--- config.mk ---
export PLATFORM = asap7
export DESIGN_NAME = seq_restoring_divider
export DESIGN_NICKNAME = d
export VERILOG_FILES = /design/src/rtl/seq_restoring_divider.sv
export SDC_FILE = /design/constraint.sdc
export NUM_CORES = 1
export LEC_CHECK = 0
export ABC_AREA = 0
export BUFFER_PORTS_ARGS = -buffer_cell BUFx2_ASAP7_75t_R
export CAP_MARGIN = 20
export CORE_ASPECT_RATIO = 0.9
export CORE_MARGIN = 1
export CORE_UTILIZATION = 30
export CORNER = WC
export CTS_BUF_LIST = BUFx8_ASAP7_75t_R
export DETAILED_ROUTE_END_ITERATION = 6
export SLEW_MARGIN = 20
export SYNTH_ARGS = -nofsm -noshare
export SYNTH_HDL_FRONTEND = slang
export SYNTH_SLANG_ARGS = --single-unit
--- constraint.sdc ---
# times in ps, capacitances in fF
create_clock -name clk -period 470 [get_ports clk]
set_input_delay 94 -clock clk [delete_from_list [all_inputs] [get_ports clk]]
set_output_delay 94 -clock clk [all_outputs]
set_load 5 [all_outputs]
--- src/rtl/seq_restoring_divider.sv ---
// Iterative unsigned restoring divider, one quotient bit per clock, MSB first.
// start/busy/done handshake; results held in DONE until the next start.
module seq_restoring_divider #(
    parameter int DIVIDEND_W = 8,
    parameter int DIVISOR_W  = 4
) (
    input  logic                  clk,
    input  logic                  rst_n,
    input  logic                  start,
    input  logic [DIVIDEND_W-1:0] dividend,
    input  logic [DIVISOR_W-1:0]  divisor,
    output logic                  busy,
    output logic                  done,
    output logic [DIVIDEND_W-1:0] quotient,
    output logic [DIVISOR_W-1:0]  remainder,
    output logic                  div_by_zero
);

    localparam int CNT_W = $clog2(DIVIDEND_W);
    localparam logic [CNT_W-1:0] LAST = CNT_W'(DIVIDEND_W - 1);

    typedef enum logic [1:0] {
        IDLE,
        CALC,
        DONE
    } state_t;

    state_t                state;
    logic [DIVIDEND_W-1:0] sh;
    logic [DIVISOR_W-1:0]  dvs;
    logic [DIVISOR_W-1:0]  part_rem;
    logic [CNT_W-1:0]      cnt;

    logic [DIVISOR_W:0]    r_shift;
    logic [DIVISOR_W:0]    diff;
    logic                  fits;
    logic [DIVISOR_W-1:0]  r_next;
    logic [DIVIDEND_W-1:0] q_next;

    // part_rem < dvs always, so r_shift < 2*dvs: the borrow bit of the
    // trial subtraction alone decides whether the divisor fits.
    always_comb begin
        r_shift = {part_rem, sh[DIVIDEND_W-1]};
        diff    = r_shift - {1'b0, dvs};
        fits    = ~diff[DIVISOR_W];
        r_next  = fits ? diff[DIVISOR_W-1:0] : r_shift[DIVISOR_W-1:0];
        q_next  = {sh[DIVIDEND_W-2:0], fits};
    end

    always_ff @(posedge clk) begin
        if (!rst_n) begin
            state       <= IDLE;
            busy        <= 1'b0;
            done        <= 1'b0;
            div_by_zero <= 1'b0;
            quotient    <= '0;
            remainder   <= '0;
            sh          <= '0;
            dvs         <= '0;
            part_rem    <= '0;
            cnt         <= '0;
        end else begin
            unique case (state)
                IDLE, DONE: begin
                    if (start) begin
                        sh          <= dividend;
                        dvs         <= divisor;
                        part_rem    <= '0;
                        cnt         <= '0;
                        done        <= 1'b0;
                        div_by_zero <= 1'b0;
                        if (divisor == '0) begin
                            state       <= DONE;
                            done        <= 1'b1;
                            div_by_zero <= 1'b1;
                            quotient    <= '1;
                            remainder   <= '0;
                        end else begin
                            state <= CALC;
                            busy  <= 1'b1;
                        end
                    end
                end
                CALC: begin
                    sh       <= q_next;
                    part_rem <= r_next;
                    cnt      <= cnt + CNT_W'(1);
                    if (cnt == LAST) begin
                        state     <= DONE;
                        busy      <= 1'b0;
                        done      <= 1'b1;
                        quotient  <= q_next;
                        remainder <= r_next;
                    end
                end
                default: state <= IDLE;
            endcase
        end
    end

endmodule

--- asap7_excerpts/config.mk ---
# From asap7/config.mk (excerpt)
# The design's config.mk overrides what is set with ?=.
export DONT_USE_CELLS          = *x1p*_ASAP7* *xp*_ASAP7*
export DONT_USE_CELLS          += SDF* ICG*
export MIN_ROUTING_LAYER       ?= M2
export MIN_CLK_ROUTING_LAYER   ?= M4
export MAX_ROUTING_LAYER       ?= M7
--- asap7_excerpts/tech.lef ---
# From asap7/lef/asap7_tech_1x_201209.lef (excerpt)
LAYER M1
  TYPE ROUTING ;
  DIRECTION VERTICAL ;
  PITCH 0.036 ;
  WIDTH 0.018 ;
END M1
LAYER M2
  TYPE ROUTING ;
  DIRECTION HORIZONTAL ;
  WIDTH 0.018 ;
  PITCH 0.045 0.036 ;
END M2
LAYER M3
  TYPE ROUTING ;
  DIRECTION VERTICAL ;
  PITCH 0.036 ;
  WIDTH 0.018 ;
END M3
LAYER M4
  TYPE ROUTING ;
  DIRECTION HORIZONTAL ;
  PITCH 0.048 ;
  WIDTH 0.024 ;
END M4
LAYER M5
  TYPE ROUTING ;
  DIRECTION VERTICAL ;
  PITCH 0.048 ;
  WIDTH 0.024 ;
END M5
LAYER M6
  TYPE ROUTING ;
  DIRECTION HORIZONTAL ;
  PITCH 0.064 ;
  WIDTH 0.032 ;
END M6
LAYER M7
  TYPE ROUTING ;
  DIRECTION VERTICAL ;
  PITCH 0.064 ;
  WIDTH 0.032 ;
  TYPE ROUTING ;
  DIRECTION VERTICAL ;
END M7
# From asap7/lef/asap7sc7p5t_28_R_1x_220121a.lef (excerpt)
SITE asap7sc7p5t
  CLASS CORE ;
  SIZE 0.054 BY 0.270 ;
END asap7sc7p5t
--- asap7_excerpts/setRC.tcl ---
# From asap7/setRC.tcl (excerpt)
# kohm/um and fF/um, for estimates until the routed wires are extracted.
set_layer_rc -layer M2 -resistance 4.62311E-02 -capacitance 1.84542E-01
set_layer_rc -layer M3 -resistance 3.63251E-02 -capacitance 1.53955E-01
set_layer_rc -layer M4 -resistance 2.03083E-02 -capacitance 1.89434E-01
set_layer_rc -layer M5 -resistance 1.93005E-02 -capacitance 1.71593E-01
set_layer_rc -layer M6 -resistance 1.18619E-02 -capacitance 1.76146E-01
set_layer_rc -layer M7 -resistance 1.25311E-02 -capacitance 1.47030E-01
set_wire_rc -signal -resistance 3.23151E-02 -capacitance 1.73323E-01
set_wire_rc -clock -resistance 5.13971E-02 -capacitance 1.44549E-01
--- asap7_excerpts/cells.lib ---
/* Excerpt of the cell library that the flow read, with its values unchanged. It holds, for a
   selection of cell families, the type with the most instances after synthesis. Some cells of the
   worst setup path after synthesis are included. Delay tables are given for some arcs of that path,
   cut to the rows and columns near its slews and loads. Where several tables fit an arc's edges,
   the slowest sets its delay; tables that set no delay on this path are left out. All files have
   the units and conditions of the first. Everything else is left out. */
/* asap7/lib/NLDM/asap7sc7p5t_AO_RVT_SS_nldm_211120.lib.gz */
library (asap7sc7p5t_AO_RVT_SS_nldm_211120) {
  delay_model : table_lookup;
  capacitive_load_unit (1,ff);
  leakage_power_unit : "1pW";
  time_unit : "1ps";
  voltage_unit : "1V";
  nom_temperature : 100;
  nom_voltage : 0.63;
  operating_conditions (PVT_0P63V_100C) {
    process : 1;
    temperature : 100;
    voltage : 0.63;
  }
  lu_table_template (delay_template_7x7_x1) {
    variable_1 : input_net_transition;
    variable_2 : total_output_net_capacitance;
  }
  cell (AO21x1_ASAP7_75t_R) {
    area : 0.08748;
    pin (Y) {
      direction : output;
      function : "(A1 * A2) + (B)";
      timing () {
        related_pin : "B";
        timing_sense : positive_unate;
        timing_type : combinational;
        when : "(!A1 * A2)";
        cell_fall (delay_template_7x7_x1) {
          index_1 ("40, 80");
          index_2 ("0.72, 1.44");
          values ( \
            "39.6074, 44.2429", \
            "46.4002, 51.3717" \
          );
        }
      }
    }
    pin (A1) {
      direction : input;
      capacitance : 0.514506;
    }
    pin (A2) {
      direction : input;
      capacitance : 0.528252;
    }
    pin (B) {
      direction : input;
      capacitance : 0.529141;
    }
  }
}
/* asap7/lib/NLDM/asap7sc7p5t_INVBUF_RVT_SS_nldm_220122.lib.gz */
library (asap7sc7p5t_INVBUF_RVT_SS_nldm_211120) {
  lu_table_template (delay_template_7x7_x1) {
    variable_1 : input_net_transition;
    variable_2 : total_output_net_capacitance;
  }
  cell (BUFx2_ASAP7_75t_R) {
    area : 0.0729;
    leakage_power () {
      value : 1885.9;
    }
    pin (Y) {
      direction : output;
      function : "A";
    }
    pin (A) {
      direction : input;
      capacitance : 0.5065;
    }
  }
  cell (BUFx6f_ASAP7_75t_R) {
    area : 0.1458;
    pin (Y) {
      direction : output;
      function : "A";
      timing () {
        related_pin : "A";
        timing_sense : positive_unate;
        timing_type : combinational;
        cell_fall (delay_template_7x7_x1) {
          index_1 ("20, 40");
          index_2 ("2.88, 5.76, 11.52");
          values ( \
            "28.8082, 32.1925, 37.8381", \
            "35.6888, 39.0962, 44.7122" \
          );
        }
      }
    }
    pin (A) {
      direction : input;
      capacitance : 1.11924;
    }
  }
  cell (INVx1_ASAP7_75t_R) {
    area : 0.04374;
    leakage_power () {
      value : 707.158;
    }
    pin (Y) {
      direction : output;
      function : "!A";
      timing () {
        related_pin : "A";
        timing_sense : negative_unate;
        timing_type : combinational;
        cell_fall (delay_template_7x7_x1) {
          index_1 ("10, 20, 40, 80");
          index_2 ("1.44, 2.88");
          values ( \
            "13.475, 20.5114", \
            "17.2632, 24.2587", \
            "23.5335, 31.9242", \
            "32.2549, 44.0278" \
          );
        }
      }
    }
    pin (A) {
      direction : input;
      capacitance : 0.578766;
    }
  }
}
/* asap7/lib/NLDM/asap7sc7p5t_OA_RVT_SS_nldm_211120.lib.gz */
library (asap7sc7p5t_OA_RVT_SS_nldm_211120) {
  lu_table_template (delay_template_7x7_x1) {
    variable_1 : input_net_transition;
    variable_2 : total_output_net_capacitance;
  }
  cell (OA211x2_ASAP7_75t_R) {
    area : 0.11664;
    leakage_power () {
      value : 2244.72;
    }
    pin (Y) {
      direction : output;
      function : "(A1 * B * C) + (A2 * B * C)";
      timing () {
        related_pin : "B";
        timing_sense : positive_unate;
        timing_type : combinational;
        when : "(A1 * A2 * C)";
        cell_fall (delay_template_7x7_x1) {
          index_1 ("10, 20");
          index_2 ("1.44, 2.88");
          values ( \
            "54.3689, 60.5942", \
            "57.5715, 63.7942" \
          );
        }
      }
    }
    pin (A1) {
      direction : input;
      capacitance : 0.452518;
    }
    pin (A2) {
      direction : input;
      capacitance : 0.481403;
    }
    pin (B) {
      direction : input;
      capacitance : 0.364942;
    }
    pin (C) {
      direction : input;
      capacitance : 0.375156;
    }
  }
}
/* asap7/lib/NLDM/asap7sc7p5t_SEQ_RVT_SS_nldm_220123.lib */
library (asap7sc7p5t_SEQ_RVT_SS_nldm_220123) {
  lu_table_template (delay_template_7x7) {
    variable_1 : input_net_transition;
    variable_2 : total_output_net_capacitance;
  }
  cell (DFFHQNx1_ASAP7_75t_R) {
    area : 0.2916;
    leakage_power () {
      value : 3148.24;
    }
    pin (QN) {
      direction : output;
      function : "IQN";
      timing () {
        related_pin : "CLK";
        timing_sense : non_unate;
        timing_type : rising_edge;
        cell_rise (delay_template_7x7) {
          index_1 ("5, 10");
          index_2 ("0.72, 1.44, 2.88");
          values ( \
            "68.8935, 76.5347, 89.0468", \
            "70.7005, 78.3365, 90.8545" \
          );
        }
      }
    }
    pin (CLK) {
      direction : input;
      capacitance : 0.446638;
    }
    pin (D) {
      direction : input;
      capacitance : 0.524726;
    }
    ff (IQN,IQNN) {
      clocked_on : "CLK";
      next_state : "!D";
    }
  }
}
/* asap7/lib/NLDM/asap7sc7p5t_SIMPLE_RVT_SS_nldm_211120.lib.gz */
library (asap7sc7p5t_SIMPLE_RVT_SS_nldm_211120) {
  lu_table_template (delay_template_7x7_x1) {
    variable_1 : input_net_transition;
    variable_2 : total_output_net_capacitance;
  }
  cell (NAND2x1_ASAP7_75t_R) {
    area : 0.08748;
    pin (Y) {
      direction : output;
      function : "(!A) + (!B)";
      timing () {
        related_pin : "B";
        timing_sense : negative_unate;
        timing_type : combinational;
        cell_rise (delay_template_7x7_x1) {
          index_1 ("20, 40");
          index_2 ("0.72, 1.44");
          values ( \
            "17.548, 22.3197", \
            "23.1055, 29.3877" \
          );
        }
      }
    }
    pin (A) {
      direction : input;
      capacitance : 0.924899;
    }
    pin (B) {
      direction : input;
      capacitance : 0.924444;
    }
  }
}
* After elaboration in Yosys (flattened, before gate mapping)
Index checks and enable logic that the tools add are counted.
Storage, ports and cells: output and inout port bits 15, logic and storage cells 57, register bits after elaboration 36
Cells by class: reductions and logical operators 10, add/subtract/negate cells 2, bitwise logic cells 1, equal/unequal tests 7, mux-type cells 27
Operators with widths (number):
- 8-bit 2-to-1 mux | 4
- 8-bit case mux with 2 select lines | 2
- 4-bit 2-to-1 mux | 5
- 4-bit case mux with 2 select lines | 2
- 2-bit inequality test, second input constant | 4
- 4-bit AND reduction | 2
- 1-bit 2-to-1 mux | 6
- 2-bit 2-to-1 mux | 3
- 3-bit case mux with 2 select lines | 1
- 2-bit AND reduction | 3
- 5-bit by 4-bit subtractor with 5-bit output | 1
- 4-bit logical NOT | 1
- 1-bit case mux with 2 select lines | 2
- 2-bit case mux with 2 select lines | 1
- 3-bit by 1-bit adder with 3-bit output, second input constant | 1
- 3-bit == test, second input constant | 1
- 3-bit 2-to-1 mux | 1
- 3-bit AND reduction | 1
- 2-bit by 1-bit == test with 1-bit output, second input constant | 1
- 2-bit == test, second input constant | 1
- 2-bit logical NOT | 1
- 2-bit nonzero test | 1
- 2-bit OR reduction | 1
- 1-bit NOT | 1

* Logic depth before layout (Yosys ltp)
depth after elaboration 4, gate-level depth with buffers 9

* Worst setup path before layout
OpenSTA, ideal clock, no wires.
kind reg-to-reg, from reg dvs[0], to reg quotient[0], data arrival time 438.4 ps, stages on the path, launching flop included 10, setup time 7.9 ps, path buffers 1, setup slack 23.7 ps, cell sequence DFFHQNx1 INVx1 NAND2x1 FAx1 AO21x1 AOI211x1 NOR2x1 OR3x1 OA211x2 BUFx6f
On the way: cells in the longest elaborated chain, start to end 4
RTL lines:
- start: declaration | RTL line 30 | logic [DIVISOR_W-1:0] dvs;
- start signal: assignment | RTL line 67 | dvs <= divisor;
- 5-bit by 4-bit subtractor with 5-bit output | RTL line 44 | diff = r_shift - {1'b0, dvs};
- 1-bit NOT | RTL line 45 | fits = ~diff[DIVISOR_W];
- 8-bit 2-to-1 mux | RTL line 88 | if (cnt == LAST) begin
- 8-bit case mux with 2 select lines | RTL line 63 | unique case (state)
- end signal: assignment | RTL line 92 | quotient <= q_next;
- end: declaration | RTL line 14 | output logic [DIVIDEND_W-1:0] quotient,
Every way passes these cells. The select of a mux whose other input is x is not followed. A chain may end at the register's enable or synchronous reset.

* Worst setup path in the final report
from reg dvs[0], to reg remainder[0]
On the way: cells in the longest elaborated chain, start to end 4
RTL lines:
- 5-bit by 4-bit subtractor with 5-bit output | RTL line 44
- 4-bit 2-to-1 mux | RTL line 46 | r_next = fits ? diff[DIVISOR_W-1:0] : r_shift[DIVISOR_W-1:0];
- 4-bit 2-to-1 mux | RTL line 88
- 4-bit case mux with 2 select lines | RTL line 63
- end signal: assignment | RTL line 93 | remainder <= r_next;
- end: declaration | RTL line 15 | output logic [DIVISOR_W-1:0] remainder,
Every way passes these cells. The select of a mux whose other input is x is not followed.

* Cells and area after synthesis, for the excerpt's cell types
Cells by type:
- DFFHQNx1 | number 36, area 10.498 um^2
- INVx1 | number 29, area 1.268 um^2
- OA211x2 | number 24, area 2.799 um^2
- BUFx2 | number 22, area 1.604 um^2
- AO21x1 | number 13, area 1.137 um^2
- NAND2x1 | number 11, area 0.962 um^2
- BUFx6f | number 2, area 0.292 um^2
- types not in the excerpt (25) | number 94, area 9.506 um^2
- total | number 231, area 28.066 um^2

* Worst setup path after synthesis, arc by arc
OpenSTA, ideal clock, no wires.
Start of the path: kind reg-to-reg, launch clock arrival 0.0 ps
Arc by arc:
- DFFHQNx1 | timing arc CLK -> QN, edge in and out rise -> rise, input slew 0.0 ps, output load 1.13 fF, cell delay 71.4 ps
- INVx1 | timing arc A -> Y, edge in and out rise -> fall, input slew 34.3 ps, output load 2.48 fF, cell delay 27.5 ps
- NAND2x1 | timing arc B -> Y, edge in and out fall -> rise, input slew 31.7 ps, output load 1.39 fF, cell delay 26.1 ps
- FAx1 | timing arc CI -> CON, edge in and out rise -> fall, input slew 37.7 ps, output load 1.99 fF, cell delay 42.3 ps
- AO21x1 | timing arc B -> Y, edge in and out fall -> fall, input slew 60.3 ps, output load 0.76 fF, cell delay 43.3 ps
- AOI211x1 | timing arc A1 -> Y, edge in and out fall -> rise, input slew 16.8 ps, output load 2.46 fF, cell delay 39.2 ps
- NOR2x1 | timing arc B -> Y, edge in and out rise -> fall, input slew 69.6 ps, output load 5.01 fF, cell delay 55.2 ps
- OR3x1 | timing arc B -> Y, edge in and out fall -> fall, input slew 63.1 ps, output load 0.36 fF, cell delay 51.5 ps
- OA211x2 | timing arc B -> Y, edge in and out fall -> fall, input slew 16.3 ps, output load 1.12 fF, cell delay 55.0 ps
- BUFx6f | timing arc A -> Y, edge in and out fall -> fall, input slew 22.9 ps, output load 0.52 fF, cell delay 27.0 ps
End of the path: data arrival time 438.4 ps, required time 462.1 ps, setup slack 23.7 ps

==> impl_metrics.toml <==
[timing]
hold_viol_final = 0
fin_crit_sh = 0.946
tightest_slew_ps = 137
rsz0062_at_grt = "false"
tns_ps = 0
period_needed_ps = 445
fin_skew_ps = 2.95
whs_ps = 78.8
setup-violations-final = 0
slew_violations = 0
fmaxAchievable_mhz = 2250
max_slew_margin = 0.572

[global_routing]
grt_pass1_wl_um = 827
grt-ovfl-total = 0
grt_usage = 0.0474
grt_pass1_vias = 1737
grt_max_degree = 29

[die]
die_w_um = 12.2
pin_count = 30
rows = 33
initial_core_util = 0.310
core_area_um2 = 90.5
die_h_um = 11.2
die_area_um2 = 136

[synthesis]
synth_seq_area_share = 0.374
async_flop_share = 0
ys_seq_elements = 36
synth_area_per_cell_um2 = 0.122
yosys_warnings = 1
netlist_area_um2 = 28.1
yosys.area.top_type = "DFFHQNx1"
synth-main-ff-cell = "DFFHQNx1"
synth_cell_types = 32
yosysMostFrequentCell = "DFFHQNx1"
synth.top_cell.area_share = 0.374
synth_common_cells = "36 x DFFHQNx1, 29 x INVx1, 24 x OA211x2, 22 x BUFx2, 13 x AO21x1"
syn-num-nets = 248
ys_top_cells_by_area = "DFFHQNx1 37%, OA211x2 10%, BUFx2 5.7%"
syn_inst = 231

[placement]
dp.cells = 300
gp_congestion = 0.545
io_buffer_count = 29
place_area_um2 = 29.9
place_hpwl_um = 365

[routing]
postRouteWirelength_um = 501
dr.first_iter.drc_count = 39
wl_per_cell_um = 1.63
num_vias = 1847
drc = 0
ant_nets = 0
dr.pass1.iters = 4
vias_per_cell = 6.00

[setup_path]
crit_type = "flip-flop to flip-flop"
cp.arrival_ps = 494
cp.required_ps = 519
end_kind = "flip-flop"
path_max_fanout = 9
cp-start-kind = "flip-flop"

[layout]
final_cells = 308
num-fill-cells = 441
area_growth_pct = 10.5
final-seq-area_um2 = 10.5
multi_input_area_um2 = 13.5
final_cell_area_um2 = 31.0
nets = 258
drive_gt1_frac = 0.450
diodes = 0

[power]
leakagePower_nw = 375
ir_drop_mv = 1.88
totalPowerFinal_mw = 0.182
p_per_area_mw_per_mm2 = 5880

[hold_path]
hold_class = "input port to flip-flop"

[clock_network]
cts_tree = "built"
cts.sinks = 36
numCtsBuffers = 5
cts_buffer_depth = 2
cts_hold_buf = 0
post_cts_resize_count = 0
clk_pin_slew_ps = 22
cts-htree-levels = 2
postCtsSetupBuffers = 0
cts-root-buf = "BUFx8"
clock_latency_ps = 67

[run_status]
status = "complete, no violations"

[flow_run]
cap_violations = 0
[report_power, final]
group | switching [mW] | internal, mW
Combinational | 0.0225 | 0.0197
Sequential | 0.00394 | 0.0794
Clock | 0.0261 | 0.0302
[worst max-delay path, stage by stage, from the launching register on]
cell and delay (ps):
DFFHQNx1 80, INVx1 26, NAND2x1 21, FAx1 54, AO21x1 42, AOI211x1 43, NOR2x1 67, AND4x1 60
AO221x2 33
[path summary, 6_finish.rpt]
kind               from  slack, ps  depth (start not counted)            to
max reg2reg      dvs[0]         25                          8  remainder[0]
max              dvs[0]         25                          8  remainder[0]
min reg2reg      cnt[0]        108                          2        cnt[0]
min          divisor[1]         79                          2        dvs[1]
[logic make-up after synthesis]
logic type / Yosys count / synth area share
fa+ha+maj: 3 / 0.0192
buf+inv: 64 / 0.146
compound gates: 60 / 0.242
simple gates: 67 / 0.214
flops: 36 / 0.374
xor+xnor: 1 / 0.00571
[layout by cell type, fill, tap and decap left out, drive strengths merged, types with 2 or more instances in the layout]
cell / netlist / final
OR3: 8 / 8
INV: 32 / 35
OA211: 24 / 24
AND2: 10 / 10
FA: 2 / 2
AOI22: 2 / 2
NOR2: 11 / 11
AOI21: 2 / 2
AO21: 13 / 13
BUF: 32 / 40
NAND2: 12 / 12
AND3: 12 / 12
OR2: 10 / 10
DFFHQN: 36 / 36
AND4: 3 / 3
OA21: 11 / 11
AO221: 4 / 4
[area by class of cell]
type                    instances  area share
repair buffers                 35      0.0827
clock inverters                 3     0.00705
multi-input cells             131       0.434
well taps                      66      0.0621
flip-flops and latches         36       0.339
clock buffers                   5      0.0282
inverters                      32      0.0470
[through the flow]
stage | setup WS (ps) | utilization
3_3_place_gp | 30.5 | 0.331
2_1_floorplan | 23.7 | -
5_1_grt | 6.36 | 0.343
6_report | 25.4 | 0.343
4_1_cts | 27.2 | 0.343
3_5_place_dp | 21.8 | 0.331
[flip-flops by register name, summed over array words and instances (netlist names)]
register     count
div_by_zero      1
state            2
part_rem         4
sh               8
quotient         8
dvs              4
done             1
remainder        4
cnt              3
busy             1
[metal layers]
metal	wire length (um)	track usage	vias to the layer above
M4	52	0.0222	18
M2	228	0.114	959
M7	0	0	-
M3	201	0.0798	100
M1	-	-	770
M5	18	0.0175	0
M6	0	0	0
(Power assumes the default switching activity.)
